File: config.mk
export PLATFORM = ihp-sg13g2
export DESIGN_NAME = arbitro_memoria
export DESIGN_NICKNAME = d
export VERILOG_FILES = /design/src/rtl/arbitro_pkg.sv /design/src/rtl/reg_pendiente.sv /design/src/rtl/arbitro_memoria.sv
export SDC_FILE = /design/constraint.sdc
export NUM_CORES = 1
export LEC_CHECK = 0
export CORE_MARGIN = 22
export CORE_UTILIZATION = 60
export CTS_CLUSTER_SIZE = 4
export DETAILED_ROUTE_END_ITERATION = 7
export DONT_BUFFER_PORTS = 1
export HOLD_SLACK_MARGIN = 0.12
export PLACE_DENSITY = 0.8
export SYNTH_ARGS = -nofsm -noshare
export SYNTH_HDL_FRONTEND = slang
export SYNTH_SLANG_ARGS = --single-unit
File: constraint.sdc
create_clock -name CLK -period 2.5 [get_ports CLK]
set_clock_uncertainty 0.05 [all_clocks]
set_input_delay 0.25 -clock CLK [delete_from_list [all_inputs] [get_ports CLK]]
set_output_delay 0.25 -clock CLK [all_outputs]
set_load 0.005 [all_outputs]
File: src/rtl/arbitro_pkg.sv
// Shared widths, request-word field offsets and FSM state encoding for the
// memory arbiter.
package arbitro_pkg;
   localparam int ADDR_W  = 24;
   localparam int DATA_W  = 64;
   localparam int PUSH_W  = 1 + ADDR_W + DATA_W;
   localparam int POP_W   = ADDR_W + DATA_W;
   localparam int RW_BIT  = 88;
   localparam int ADDR_HI = 87;
   localparam int ADDR_LO = 64;

   typedef enum logic [1:0] {
      IDLE      = 2'd0,
      ISSUE     = 2'd1,
      WAIT_RESP = 2'd2,
      FORWARD   = 2'd3
   } state_e;
endpackage

File: src/rtl/reg_pendiente.sv
// One-entry request holding register for one requester, with its Listo
// handshake and sticky overrun flag.
module reg_pendiente
   import arbitro_pkg::*;
(
   input  logic              CLK,
   input  logic              RST_N,
   input  logic              push,
   input  logic [PUSH_W-1:0] d_push,
   input  logic              clr,
   input  logic              busy,
   output logic              valid,
   output logic              listo,
   output logic              overrun,
   output logic [PUSH_W-1:0] word
);
   logic              valid_q, valid_d;
   logic              overrun_q, overrun_d;
   logic [PUSH_W-1:0] word_q, word_d;

   // busy covers a read of this port still waiting for its response
   assign listo = ~valid_q & ~busy;

   always_comb begin
      valid_d   = valid_q;
      overrun_d = overrun_q;
      word_d    = word_q;
      if (clr) valid_d = 1'b0;
      if (push && listo) begin
         valid_d = 1'b1;
         word_d  = d_push;
      end else if (push) begin
         overrun_d = 1'b1;
      end
   end

   always_ff @(posedge CLK or negedge RST_N) begin
      if (!RST_N) begin
         valid_q   <= 1'b0;
         overrun_q <= 1'b0;
         word_q    <= '0;
      end else begin
         valid_q   <= valid_d;
         overrun_q <= overrun_d;
         word_q    <= word_d;
      end
   end

   assign valid   = valid_q;
   assign overrun = overrun_q;
   assign word    = word_q;
endmodule

File: src/rtl/arbitro_memoria.sv
// Round-robin arbiter sharing one downstream Push/Pop memory channel between
// two cache controllers; read responses are routed back to the issuing port.
//
// state     | meaning
// IDLE      | no transaction in flight; grant a pending holding register
// ISSUE     | Push_Mem high for one cycle with the owner's word
// WAIT_RESP | read issued, waiting for PNDNG_Mem (bounded by TIMEOUT)
// FORWARD   | response routed to the owner until it pops
module arbitro_memoria
   import arbitro_pkg::*;
#(
   parameter int TIMEOUT = 1023
) (
   input  logic              CLK,
   input  logic              RST_N,
   input  logic              Push_0,
   input  logic [PUSH_W-1:0] D_Push_0,
   output logic              Listo_0,
   output logic              PNDNG_0,
   output logic [POP_W-1:0]  D_POP_0,
   input  logic              Pop_0,
   input  logic              Push_1,
   input  logic [PUSH_W-1:0] D_Push_1,
   output logic              Listo_1,
   output logic              PNDNG_1,
   output logic [POP_W-1:0]  D_POP_1,
   input  logic              Pop_1,
   output logic              Push_Mem,
   output logic [PUSH_W-1:0] D_Push_Mem,
   input  logic              PNDNG_Mem,
   input  logic [POP_W-1:0]  D_POP_Mem,
   output logic              Pop_Mem,
   output logic [1:0]        Overrun,
   output logic              Timeout_Err
);
   localparam int CNT_W = (TIMEOUT < 2) ? 1 : $clog2(TIMEOUT + 1);

   state_e            state_q, state_d;
   logic              owner_q, owner_d;
   logic              ptr_q, ptr_d;
   logic [CNT_W-1:0]  cnt_q, cnt_d;
   logic              push_mem_q, push_mem_d;
   logic [PUSH_W-1:0] d_push_mem_q, d_push_mem_d;
   logic              t_err_q, t_err_d;

   logic              valid_0, valid_1, clr_0, clr_1, busy_0, busy_1;
   logic [PUSH_W-1:0] word_0, word_1;
   logic              winner, outstanding, fwd_0, fwd_1, pop_mem;

   assign outstanding = (state_q == WAIT_RESP) || (state_q == FORWARD);
   assign busy_0      = outstanding & ~owner_q;
   assign busy_1      = outstanding &  owner_q;

   reg_pendiente u_reg_0 (
      .CLK(CLK), .RST_N(RST_N), .push(Push_0), .d_push(D_Push_0),
      .clr(clr_0), .busy(busy_0), .valid(valid_0), .listo(Listo_0),
      .overrun(Overrun[0]), .word(word_0)
   );

   reg_pendiente u_reg_1 (
      .CLK(CLK), .RST_N(RST_N), .push(Push_1), .d_push(D_Push_1),
      .clr(clr_1), .busy(busy_1), .valid(valid_1), .listo(Listo_1),
      .overrun(Overrun[1]), .word(word_1)
   );

   assign fwd_0   = (state_q == FORWARD) & ~owner_q;
   assign fwd_1   = (state_q == FORWARD) &  owner_q;
   assign PNDNG_0 = fwd_0 & PNDNG_Mem;
   assign PNDNG_1 = fwd_1 & PNDNG_Mem;
   assign D_POP_0 = fwd_0 ? D_POP_Mem : '0;
   assign D_POP_1 = fwd_1 ? D_POP_Mem : '0;
   assign pop_mem = PNDNG_Mem & ((fwd_0 & Pop_0) | (fwd_1 & Pop_1));
   assign Pop_Mem = pop_mem;

   always_comb begin
      state_d      = state_q;
      owner_d      = owner_q;
      ptr_d        = ptr_q;
      cnt_d        = cnt_q;
      push_mem_d   = 1'b0;
      d_push_mem_d = d_push_mem_q;
      t_err_d      = t_err_q;
      clr_0        = 1'b0;
      clr_1        = 1'b0;
      winner       = 1'b0;
      case (state_q)
         IDLE: begin
            if (valid_0 || valid_1) begin
               // on a tie the port that did not win last time goes first
               winner       = (valid_0 && valid_1) ? ~ptr_q : valid_1;
               owner_d      = winner;
               ptr_d        = winner;
               push_mem_d   = 1'b1;
               d_push_mem_d = winner ? word_1 : word_0;
               state_d      = ISSUE;
            end
         end
         ISSUE: begin
            clr_0 = ~owner_q;
            clr_1 =  owner_q;
            if (d_push_mem_q[RW_BIT]) begin
               state_d = IDLE;
            end else begin
               state_d = WAIT_RESP;
               cnt_d   = '0;
            end
         end
         WAIT_RESP: begin
            if (PNDNG_Mem) begin
               state_d = FORWARD;
            end else if (TIMEOUT != 0) begin
               cnt_d = cnt_q + 1'b1;
               if (cnt_d == CNT_W'(TIMEOUT)) begin
                  t_err_d = 1'b1;
                  state_d = IDLE;
               end
            end
         end
         FORWARD: begin
            if (pop_mem) state_d = IDLE;
         end
         default: state_d = IDLE;
      endcase
   end

   always_ff @(posedge CLK or negedge RST_N) begin
      if (!RST_N) begin
         state_q      <= IDLE;
         owner_q      <= 1'b0;
         ptr_q        <= 1'b1;
         cnt_q        <= '0;
         push_mem_q   <= 1'b0;
         d_push_mem_q <= '0;
         t_err_q      <= 1'b0;
      end else begin
         state_q      <= state_d;
         owner_q      <= owner_d;
         ptr_q        <= ptr_d;
         cnt_q        <= cnt_d;
         push_mem_q   <= push_mem_d;
         d_push_mem_q <= d_push_mem_d;
         t_err_q      <= t_err_d;
      end
   end

   assign Push_Mem    = push_mem_q;
   assign D_Push_Mem  = d_push_mem_q;
   assign Timeout_Err = t_err_q;
endmodule

### Yosys cells after proc, flatten, opt, wreduce, memory -nomap -nowiden

Cells that the tools add are included.

* equality and inequality tests: 9
* multiplexer cells: 21
* reduce and logical (&&, ||, !) cells: 15
* bitwise gates (word level): 21
* add/subtract/negate cells: 1

Operators by type and width (count)
* $mux W88: 2
* $mux W89: 1
* $mux W10: 2
* $pmux W10 S2: 1
* $and A1 B1 Y1: 11
* $add A10 B1 Y10 const B: 1
* $eq A10 B10 Y1 const B: 1
* $mux W2: 5
* $mux W1: 9
* $not A1 Y1: 9
* $reduce_and A3 Y1: 3
* $ne A2 B2 Y1 const B: 4
* $pmux W2 S4: 1
* $reduce_and A2 Y1: 3
* $reduce_bool A2 Y1: 3
* $eq A2 B2 Y1 const B: 2
* $logic_and A1 B1 Y1: 3
* $ne A3 B2 Y1 const B: 1
* $eq A2 B1 Y1 const B: 1
* $logic_not A2 Y1: 1
* $logic_or A1 B1 Y1: 2
* $or A1 B1 Y1: 1

* output and inout port bits: 274
* input bits: 273
* word-level logic and storage cells: 80
* flip-flop bits (word level): 287

### Logic depth before layout (Yosys ltp)

Gate-level depths: netlist of the first run.

* word-level depth: 8
* depth in mapped cells: 8
* mapped depth without buffers: 4

### Hierarchy

From an unflattened synthesis of the first run, not the netlist that was laid out.

* cell total of the unflattened synthesis: 1084
* area, all modules: 24354.9 µm²

Modules (own cells, without submodules)
* reg_pendiente: seq. area each 4458.0 µm², times used 2, area an instance 6580.8 µm², cells an instance 196
* arbitro_memoria: seq. area each 5143.8 µm², times used 1, area an instance 11193.3 µm², cells an instance 692

### Worst setup path before layout of the first run

No wires, ideal clock.

* kind: reg2reg
* start point: register owner_q
* end point: register u_reg_0.word_q[10], in the netlist u_reg_0.word[10]
* path buffers: 4
* arrival: 988 ps
* path slack: 1341 ps
* required time: 2328 ps
* cell stages (with the launch flop): 9
* setup time: 122 ps
* clock period less this slack: 1159 ps
* cell sequence: dfrbpq_1 buf_16 nand2b_2 nor2b_2 and2_2 buf_16 buf_16 buf_16 mux2_1

* cells in the longest elaborated chain, start to end: 5

RTL lines
* start, declared: line arbitro_memoria.sv:39 `logic owner_q, owner_d;`
* start signal, assigned: line arbitro_memoria.sv:137 `owner_q <= owner_d;`
* $not A1 Y1: line arbitro_memoria.sv:51 `assign busy_0 = outstanding & ~owner_q;`
* $and A1 B1 Y1: line arbitro_memoria.sv:51
* $not A1 Y1: line reg_pendiente.sv:22 `assign listo = ~valid_q & ~busy;`
* $and A1 B1 Y1: line reg_pendiente.sv:22
* net Listo_0: line arbitro_memoria.sv:18 `output logic Listo_0,`
* $logic_and A1 B1 Y1: line reg_pendiente.sv:29 `if (push && listo) begin`
* end signal, assigned: line reg_pendiente.sv:45 `word_q <= word_d;`
* end, declared: line reg_pendiente.sv:19 `logic [PUSH_W-1:0] word_q, word_d;`

The timed path passes the listed nets, and every way through them passes these cells.
A chain may end at the register's enable or synchronous reset.

### Worst setup path in the final report of the first run

* start point: register state_q[0]
* end point: output port D_POP_0[8]

* cells in the longest elaborated chain, start to end: 3

RTL lines
* start, declared: line arbitro_memoria.sv:38 `state_e state_q, state_d;`
* start signal, assigned: line arbitro_memoria.sv:136 `state_q <= state_d;`
* $eq A2 B2 Y1: line arbitro_memoria.sv:66 `assign fwd_0 = (state_q == FORWARD) & ~owner_q;`
* $and A1 B1 Y1: line arbitro_memoria.sv:66
* $mux W88: line arbitro_memoria.sv:70 `assign D_POP_0 = fwd_0 ? D_POP_Mem : '0;`
* end, declared: line arbitro_memoria.sv:20 `output logic [POP_W-1:0] D_POP_0,`

Every way passes these cells.

==> flow_results.xml, run 1 <==
<?xml version="1.0" encoding="UTF-8"?>
<metrics>
  <group name="status">
    <metric name="run_status" unit="">finished with violations</metric>
    <metric name="violated_checks" unit="">negative hold slack, max-fanout violations</metric>
  </group>
  <group name="min_path">
    <metric name="hold_path.class" unit="">input pin to async pin</metric>
  </group>
  <group name="layout">
    <metric name="fraction_of_layout_instances_using_a_drive_strength_above_1" unit="%">9.032</metric>
    <metric name="num-nets-final" unit="">1661</metric>
    <metric name="final_standard_cell_count_with_taps_included_and_fillers_excluded" unit="">1395</metric>
    <metric name="number_of_inserted_diodes" unit="">0</metric>
    <metric name="layout-area-overhead-vs-synth" unit="%">30.28</metric>
  </group>
  <group name="synth">
    <metric name="postSynth.topFlopCell" unit="">sg13g2_dfrbpq_1</metric>
    <metric name="seq_area_frac_synth" unit="%">60.43</metric>
    <metric name="syn_area" unit="um2">23270</metric>
    <metric name="synth_area_leader_cell" unit="">sg13g2_dfrbpq_1</metric>
    <metric name="ys_types" unit="">32</metric>
    <metric name="synth_area_per_cell" unit="um2">21.35</metric>
    <metric name="netlist_instances" unit="">1090</metric>
    <metric name="synth.ff_latch_count" unit="">287</metric>
    <metric name="yosys_warnings" unit="">1</metric>
    <metric name="yosys.cell_count.top_type" unit="">sg13g2_dfrbpq_1</metric>
    <metric name="mappedNetlistNets" unit="">1363</metric>
    <metric name="synth_largest_type_area_fraction" unit="%">60.43</metric>
    <metric name="synth.area.top_cells" unit="">sg13g2_dfrbpq_1 60%, sg13g2_mux2_1 13%, sg13g2_and2_1 6.9%</metric>
    <metric name="synth_commonest_cells" unit="">287 x sg13g2_dfrbpq_1, 178 x sg13g2_and2_1, 170 x sg13g2_mux2_1, 97 x sg13g2_o21ai_1, 94 x sg13g2_inv_1</metric>
  </group>
  <group name="critical_path">
    <metric name="worst_ep_arrival_time" unit="ns">2.02</metric>
    <metric name="cp_max_stage_cell" unit="">sg13g2_dfrbpq_1</metric>
    <metric name="critPathBufInv" unit="">6</metric>
    <metric name="timing.critical_path.required" unit="ns">2.20</metric>
    <metric name="top_cell_family_by_delay_on_the_critical_path" unit="">buffers and inverters</metric>
    <metric name="cp-start-kind" unit="">register</metric>
    <metric name="cp_cell_sequence" unit="">buf_1, nand2_1, nor2_2, buf_8, buf_2, buf_1, buf_1, buf_1, and2_1</metric>
    <metric name="kind_of_critical_path" unit="">register to output port</metric>
    <metric name="critical_path.most_common_cell" unit="">sg13g2_buf_1</metric>
    <metric name="worstSetupEndpointType" unit="">output port</metric>
    <metric name="cp_slowest_stage_delay" unit="ns">0.22</metric>
    <metric name="critical_path.max_fanout" unit="">8</metric>
  </group>
  <group name="route">
    <metric name="detailroute.wirelength.metal3" unit="um">29840</metric>
    <metric name="drt_first_pass_iters" unit="">5</metric>
    <metric name="detailedRoute.firstIterationViolations" unit="">1253</metric>
    <metric name="drc_errors" unit="">0</metric>
    <metric name="post_drt_via_cell_ratio" unit="">7.872</metric>
    <metric name="routed_wirelength" unit="um">74320</metric>
    <metric name="detail_routed_net_length_per_standard_cell" unit="um">53.28</metric>
    <metric name="metal4_length" unit="um">6449</metric>
    <metric name="vias_after_detailed_routing" unit="">10980</metric>
    <metric name="drt.antenna.violating_nets" unit="">0</metric>
    <metric name="route.layer.metal2.wl" unit="um">37890</metric>
  </group>
  <group name="cts">
    <metric name="numCtsBuffers" unit="">89</metric>
    <metric name="clkSlewWorstSetupHoldPaths" unit="ns">0.02</metric>
    <metric name="clock_latency" unit="ns">0.39</metric>
    <metric name="tritoncts_clock_tree" unit="">built</metric>
    <metric name="htreeDepth" unit="">4</metric>
    <metric name="max-clock-path-buffers" unit="">3</metric>
    <metric name="clock_sinks" unit="">287</metric>
    <metric name="cts_root_buffer" unit="">sg13g2_buf_8</metric>
  </group>
  <group name="floorplanning">
    <metric name="start_util" unit="%">61.33</metric>
    <metric name="core_area" unit="um2">37940</metric>
    <metric name="floorplan.rows" unit="">51</metric>
    <metric name="die_w" unit="um">240.9</metric>
    <metric name="die-height" unit="um">240.9</metric>
    <metric name="num_io_pins" unit="">547</metric>
    <metric name="tap-cell-count" unit="">0</metric>
    <metric name="die_area" unit="um2">58040</metric>
  </group>
  <group name="pwr">
    <metric name="power_per_cell_area" unit="nW/um2">710.2</metric>
    <metric name="leak_pwr" unit="nW">845.7</metric>
    <metric name="ir_drop" unit="mV">13.63</metric>
  </group>
  <group name="global_route">
    <metric name="grt_start_max_net_pins" unit="">288</metric>
    <metric name="first_global_vias" unit="">10540</metric>
    <metric name="grt_overflow_total" unit="">0</metric>
    <metric name="number_of_antenna_violations_at_the_first_check_in_global_routing" unit="">1</metric>
    <metric name="grt_first_pass_wirelength" unit="um">100000</metric>
    <metric name="grtUsageTotal" unit="%">15.68</metric>
  </group>
  <group name="timing">
    <metric name="timing.final.setup_violations" unit="">0</metric>
    <metric name="finalSetupTns" unit="ns">0</metric>
    <metric name="fmaxAchievable" unit="MHz">430.3</metric>
    <metric name="finalMaxSlewViolations" unit="">0</metric>
    <metric name="whs" unit="ns">-0.02451</metric>
    <metric name="tightest_pin_transition" unit="ns">0.5279</metric>
    <metric name="final_min_period" unit="ns">2.324</metric>
    <metric name="drv_fanout" unit="">2</metric>
    <metric name="hold_violations" unit="">4</metric>
    <metric name="timing.slew.headroom" unit="%">78.95</metric>
    <metric name="rsz0062_at_grt" unit="">no</metric>
    <metric name="final_min_period_over_clock_period" unit="%">92.97</metric>
  </group>
  <group name="place">
    <metric name="io_buffers" unit="">0</metric>
    <metric name="post-place-cells" unit="">1114</metric>
    <metric name="detailedPlacementHpwl" unit="um">45430</metric>
    <metric name="gp_routability_congestion" unit="">0.8108</metric>
  </group>
  <group name="flow_run">
    <metric name="drv.max_cap_violation_count" unit="">0</metric>
  </group>
</metrics>
[logic make-up (layout without fill, tap and decap cells)]
family / Yosys count / in the layout / synth area share, %
and+or+nand+nor: 240 / 240 / 9.445
buffers and inverters: 177 / 482 / 7.113
DFF: 287 / 287 / 60.43
muxes: 180 / 180 / 14.12
AOI/OAI and AO/OA: 206 / 206 / 8.892
[timing repair]
item / in CTS / in global routing
endpoints found under the setup margin: 0 / 24
hold endpoints to repair: 295 / 7
gates resized for setup: 0 / 4
setup buffers: 0 / 0
hold buffers: 181 / 2
[worst reg2reg max path, stage delays in order, from the launching register on]
cell and delay [ns]:
sg13g2_dfrbpq_1 0.21, sg13g2_buf_1 0.18, sg13g2_nand2b_2 0.14, sg13g2_nor2b_2 0.18
sg13g2_and2_2 0.19, sg13g2_buf_2 0.16, sg13g2_buf_1 0.21, sg13g2_buf_1 0.22
sg13g2_mux2_1 0.22
[layout make-up]
class | count | area (um2)
flip-flops and latches | 287 | 14060
fillers | 1093 | 7626
multi-input cells | 626 | 7557
clock buffers | 97 | 4378
repair buffers | 289 | 3790
inverters | 95 | 522.5
clock inverters | 1 | 5.443
[state kept, by name, indices dropped and copies added (netlist names)]
name,count
u_reg_1.word,89
u_reg_1.overrun,1
cnt_q,10
D_Push_Mem,89
owner_q,1
u_reg_0.word,89
Push_Mem,1
state_q,2
ptr_q,1
Timeout_Err,1
u_reg_1.valid,1
u_reg_0.valid,1
u_reg_0.overrun,1
[path summary, 6_finish.rpt]
kind	start	endpoint	slack, ns	cells after the start
worst max-delay path	state_q[0]	D_POP_0[8]	0.18	9
worst min-delay path	RST_N	u_reg_1.word[38]	-0.02	0
worst max register to register	owner_q	u_reg_0.word[27]	0.62	8
worst min register to register	Timeout_Err	Timeout_Err	0.26	1
max in group asynchronous	RST_N	u_reg_1.word[22]	1.58	1
min in group CLK	Pop_1	state_q[0]	0.13	3
[layout by cell type (no fill, tap or decap)]
cell type             instances
sg13g2_a22oi_1               91
sg13g2_mux2_1               170
sg13g2_nand2b_1               9
sg13g2_buf_1                 96
sg13g2_o21ai_1               97
sg13g2_mux2_2                10
sg13g2_dfrbpq_1             287
sg13g2_nor2b_2                2
sg13g2_nand4_1                2
sg13g2_a21oi_2                1
sg13g2_a21oi_1                9
sg13g2_nor4_1                 5
sg13g2_nand2_2                2
sg13g2_nor2_2                 1
sg13g2_buf_16                96
sg13g2_nand2_1                9
sg13g2_and4_1                 1
sg13g2_and3_1                 5
sg13g2_and2_1               178
sg13g2_a221oi_1               2
sg13g2_buf_2                  9
sg13g2_and2_2                 1
sg13g2_nor2b_1                1
sg13g2_dlygate4sd3_1        183
sg13g2_buf_8                  2
sg13g2_inv_4                  1
sg13g2_nand3_1                6
sg13g2_a21o_1                 6
sg13g2_or2_1                  3
sg13g2_nor3_1                 5
sg13g2_nor2_1                 9
sg13g2_nand2b_2               1
sg13g2_inv_1                 95
[power breakdown]
group	switching [mW]	total (mW)	internal (mW)
Clock	2.11	7.70	5.58
Sequential	1.14	10.2	9.08
Combinational	1.85	3.62	1.77
Total	5.10	21.5	16.4
[per-stage QoR]
step	total power, mW	hold slack, ns	util [%]	area, um2	setup slack, ns
global route	22.05	0.1403	79.90	30310	0.02964
global placement	12.91	0.2534	60.44	22930	0.6501
detailed placement	13.06	0.2580	60.44	22930	0.5275
CTS	20.85	-0.03100	79.79	30270	0.1265
finish	21.53	-0.02451	79.90	30310	0.1758
floorplan	12.17	0.2106	-	23270	1.341
[per-layer routing]
| layer | vias to the layer above | share of wire [%] | track usage [%] |
|---|---|---|---|
| Metal5 | - | 0.19 | 0.08319 |
| Metal4 | 20 | 8.7 | 2.555 |
| Metal3 | 782 | 40 | 21.41 |
| Metal2 | 5628 | 51 | 41.18 |
| Metal1 | 4552 | - | - |
Power figures use the tool's default switching activity.
==> inputs of run 2 (changes only) <==
==> constraint.sdc (replaced) <==
create_clock -name CLK -period 2.5 [get_ports CLK]
set_clock_uncertainty 0.05 [all_clocks]
set_input_delay 0.25 -clock CLK [delete_from_list [all_inputs] [get_ports CLK]]
set_output_delay 0.25 -clock CLK [all_outputs]
set_load 0.02 [all_outputs]
==> run 2 against run 1 <==
- clock power is essentially flat
- maximum frequency grew 1.3%
- core utilization grew 0.48 points
- the run still ends with negative hold slack, max-fanout violations unresolved
- final area grew 0.60%
- sequential cell count is the same
- global-route usage grew 0.28 points
- combinational power grew 13%
- register-to-register slack lost 0.05 ns
- critical path depth grew 1
- clock-buffer cell count is the same
- via count grew 2.2%
==> flow_results.xml, run 2 (same netlist as run 1, synthesis figures left out) <==
<?xml version="1.0" encoding="UTF-8"?>
<metrics>
  <group name="place">
    <metric name="post-place-cells" unit="">1119</metric>
    <metric name="post_placement_worst_setup_slack" unit="ns">0.5089</metric>
    <metric name="detailedPlacementHpwl" unit="um">45270</metric>
    <metric name="io_buffers" unit="">0</metric>
    <metric name="gp_routability_congestion" unit="">0.7988</metric>
    <metric name="detailed_place.area" unit="um2">22980</metric>
  </group>
  <group name="timing">
    <metric name="timing.final.setup_violations" unit="">0</metric>
    <metric name="finalMaxSlewViolations" unit="">0</metric>
    <metric name="post-route-worst-setup-slack" unit="ns">0.2067</metric>
    <metric name="final_min_period" unit="ns">2.293</metric>
    <metric name="hold_violations" unit="">2</metric>
    <metric name="drv_fanout" unit="">1</metric>
    <metric name="final_min_period_over_clock_period" unit="%">91.73</metric>
    <metric name="timing.slew.headroom" unit="%">83.24</metric>
    <metric name="whs" unit="ns">-0.01150</metric>
    <metric name="tightest_pin_transition" unit="ns">0.4203</metric>
    <metric name="fmaxAchievable" unit="MHz">436.0</metric>
  </group>
  <group name="critical_path">
    <metric name="cp_cell_sequence" unit="">and3_1, buf_1, buf_1, buf_1, buf_1, buf_1, buf_2, buf_1, buf_2, and2_1</metric>
    <metric name="critical_path.max_fanout" unit="">8</metric>
    <metric name="cp_max_stage_cell" unit="">sg13g2_dfrbpq_1</metric>
    <metric name="worst_ep_arrival_time" unit="ns">1.99</metric>
    <metric name="kind_of_critical_path" unit="">register to output port</metric>
    <metric name="r2r_setup_slack" unit="ns">0.57</metric>
    <metric name="capture_point_of_the_worst_reg_to_reg_path" unit="">u_reg_0.word[58]</metric>
    <metric name="top_cell_family_by_delay_on_the_critical_path" unit="">buffers and inverters</metric>
    <metric name="rr_worst_depth" unit="">7</metric>
    <metric name="cp_slowest_stage_delay" unit="ns">0.24</metric>
    <metric name="critPathBufInv" unit="">8</metric>
    <metric name="worstSetupEndpointType" unit="">output port</metric>
    <metric name="reg2reg_from" unit="">owner_q</metric>
    <metric name="timing.critical_path.required" unit="ns">2.20</metric>
    <metric name="critical_path.most_common_cell" unit="">sg13g2_buf_1</metric>
    <metric name="cp-start-kind" unit="">register</metric>
  </group>
  <group name="layout">
    <metric name="area_taken_by_multi_input_logic_gates" unit="um2">7564</metric>
    <metric name="mostFrequentLayoutCells" unit="">287 x sg13g2_dfrbpq_1, 187 x sg13g2_dlygate4sd3_1, 172 x sg13g2_and2_1, 170 x sg13g2_mux2_1, 113 x sg13g2_buf_1</metric>
    <metric name="design_area" unit="um2">30500</metric>
    <metric name="final_standard_cell_count_with_taps_included_and_fillers_excluded" unit="">1413</metric>
    <metric name="layout-area-overhead-vs-synth" unit="%">31.07</metric>
    <metric name="seq_area" unit="um2">14060</metric>
    <metric name="final.fill_count" unit="">1111</metric>
    <metric name="fraction_of_layout_instances_using_a_drive_strength_above_1" unit="%">9.059</metric>
    <metric name="mostFrequentLayoutCell" unit="">sg13g2_dfrbpq_1</metric>
    <metric name="number_of_inserted_diodes" unit="">0</metric>
    <metric name="num-nets-final" unit="">1679</metric>
  </group>
  <group name="route">
    <metric name="drc_errors" unit="">0</metric>
    <metric name="routed_wirelength" unit="um">76070</metric>
    <metric name="drt.antenna.violating_nets" unit="">0</metric>
    <metric name="detailedRoute.firstIterationViolations" unit="">1310</metric>
    <metric name="vias_after_detailed_routing" unit="">11230</metric>
    <metric name="post_drt_via_cell_ratio" unit="">7.944</metric>
    <metric name="drt_first_pass_iters" unit="">5</metric>
    <metric name="detail_routed_net_length_per_standard_cell" unit="um">53.83</metric>
  </group>
  <group name="global_route">
    <metric name="grtUsageTotal" unit="%">15.96</metric>
    <metric name="grt_first_pass_wirelength" unit="um">101000</metric>
    <metric name="first_global_vias" unit="">10360</metric>
    <metric name="number_of_antenna_violations_at_the_first_check_in_global_routing" unit="">0</metric>
    <metric name="grt_overflow_total" unit="">0</metric>
    <metric name="grt_start_max_net_pins" unit="">229</metric>
  </group>
  <group name="floorplanning">
    <metric name="die-height" unit="um">240.9</metric>
    <metric name="start_util" unit="%">61.33</metric>
    <metric name="floorplan.rows" unit="">51</metric>
    <metric name="die_area" unit="um2">58040</metric>
    <metric name="die_w" unit="um">240.9</metric>
    <metric name="num_io_pins" unit="">547</metric>
    <metric name="core_area" unit="um2">37940</metric>
    <metric name="tap-cell-count" unit="">0</metric>
  </group>
  <group name="cts">
    <metric name="htreeDepth" unit="">4</metric>
    <metric name="cts_root_buffer" unit="">sg13g2_buf_8</metric>
    <metric name="numCtsBuffers" unit="">89</metric>
    <metric name="tritoncts_clock_tree" unit="">built</metric>
    <metric name="clock_latency" unit="ns">0.40</metric>
    <metric name="clock_sinks" unit="">287</metric>
    <metric name="max-clock-path-buffers" unit="">3</metric>
    <metric name="postCtsSetupRepairBufs" unit="">0</metric>
    <metric name="clkSlewWorstSetupHoldPaths" unit="ns">0.02</metric>
  </group>
  <group name="pwr">
    <metric name="p_switching" unit="mW">5.893</metric>
    <metric name="share_clk_of_total_power" unit="%">34.5</metric>
    <metric name="ir_drop" unit="mV">9.970</metric>
    <metric name="p_int" unit="mW">16.47</metric>
    <metric name="power_per_cell_area" unit="nW/um2">733.2</metric>
    <metric name="p_sw_share" unit="%">26.36</metric>
    <metric name="combPwrFrac" unit="%">18.3</metric>
    <metric name="power_frac_seq" unit="%">47.1</metric>
    <metric name="leak_pwr" unit="nW">828.5</metric>
  </group>
  <group name="status">
    <metric name="run_status" unit="">finished with violations</metric>
    <metric name="violated_checks" unit="">negative hold slack, max-fanout violations</metric>
  </group>
  <group name="min_path">
    <metric name="hold_path.class" unit="">input pin to async pin</metric>
  </group>
  <group name="flow_run">
    <metric name="drv.max_cap_violation_count" unit="">0</metric>
  </group>
</metrics>
-- run 2: final cells by class --
cell class                 count  area share (%)
sequential                   287           46.10
multi-input combinational    626           24.80
clock buffer                  97           14.36
timing repair buffer         307           13.01
inverter                      95           1.713
clock inverter                 1         0.01785
-- run 2: through the flow --
stage	TNS [ns]	util (%)	power, mW	hold slack [ns]
CTS	0	80.17	21.65	0.1560
global placement	0	60.56	13.66	0.2533
floorplan	0	-	12.89	0.2106
finish	0	80.38	22.36	-0.01150
detailed placement	0	60.56	13.78	0.2580
global route	-0.01489	80.38	22.87	0.1521
-- run 2: how the worst max path moves through the flow --
stage / from / endpoint / slack [ns] / depth (start not counted)
final: state_q[1] / D_POP_1[31] / 0.21 / 10
after global routing: state_q[1] / D_POP_1[31] / -0.006 / 10
after CTS: state_q[1] / D_POP_1[29] / 0.09 / 10
after detailed placement: state_q[0] / D_POP_1[29] / 0.51 / 10
after global placement: state_q[0] / D_POP_1[62] / 0.67 / 10
after floorplan: owner_q / u_reg_0.word[10] / 1.27 / 8
-- run 2: worst reg2reg max path: cells and delay by family, from the launching register on --
kind / cells / stage delay (ns)
buf+inv: 3 / 0.74
simple gates: 3 / 0.58
mux: 1 / 0.25
flops: 1 / 0.19
-- run 2: repair_timing --
item | 4_1_cts | 5_1_grt
endpoints found under the setup margin | 0 | 16
hold buffers | 187 | 0
endpoints found under the hold margin | 249 | 0
gates resized for setup | 0 | 9
-- run 2: power groups by stage --
stage	logic (mW)	clock network (mW)	registers, mW
floorplan	2.99	0	9.90
global placement	3.35	0	10.3
detailed placement	3.44	0	10.3
CTS	3.76	7.52	10.4
global route	4.32	7.88	10.7
finish	4.10	7.72	10.5
-- run 2: per-layer routing --
metal | wire, um | up-vias | track usage (%)
Metal1 | - | 4593 | -
Metal2 | 38620 | 5719 | 42.71
Metal3 | 30270 | 891 | 21.46
Metal4 | 7068 | 22 | 2.300
Metal5 | 106 | - | 0.02971
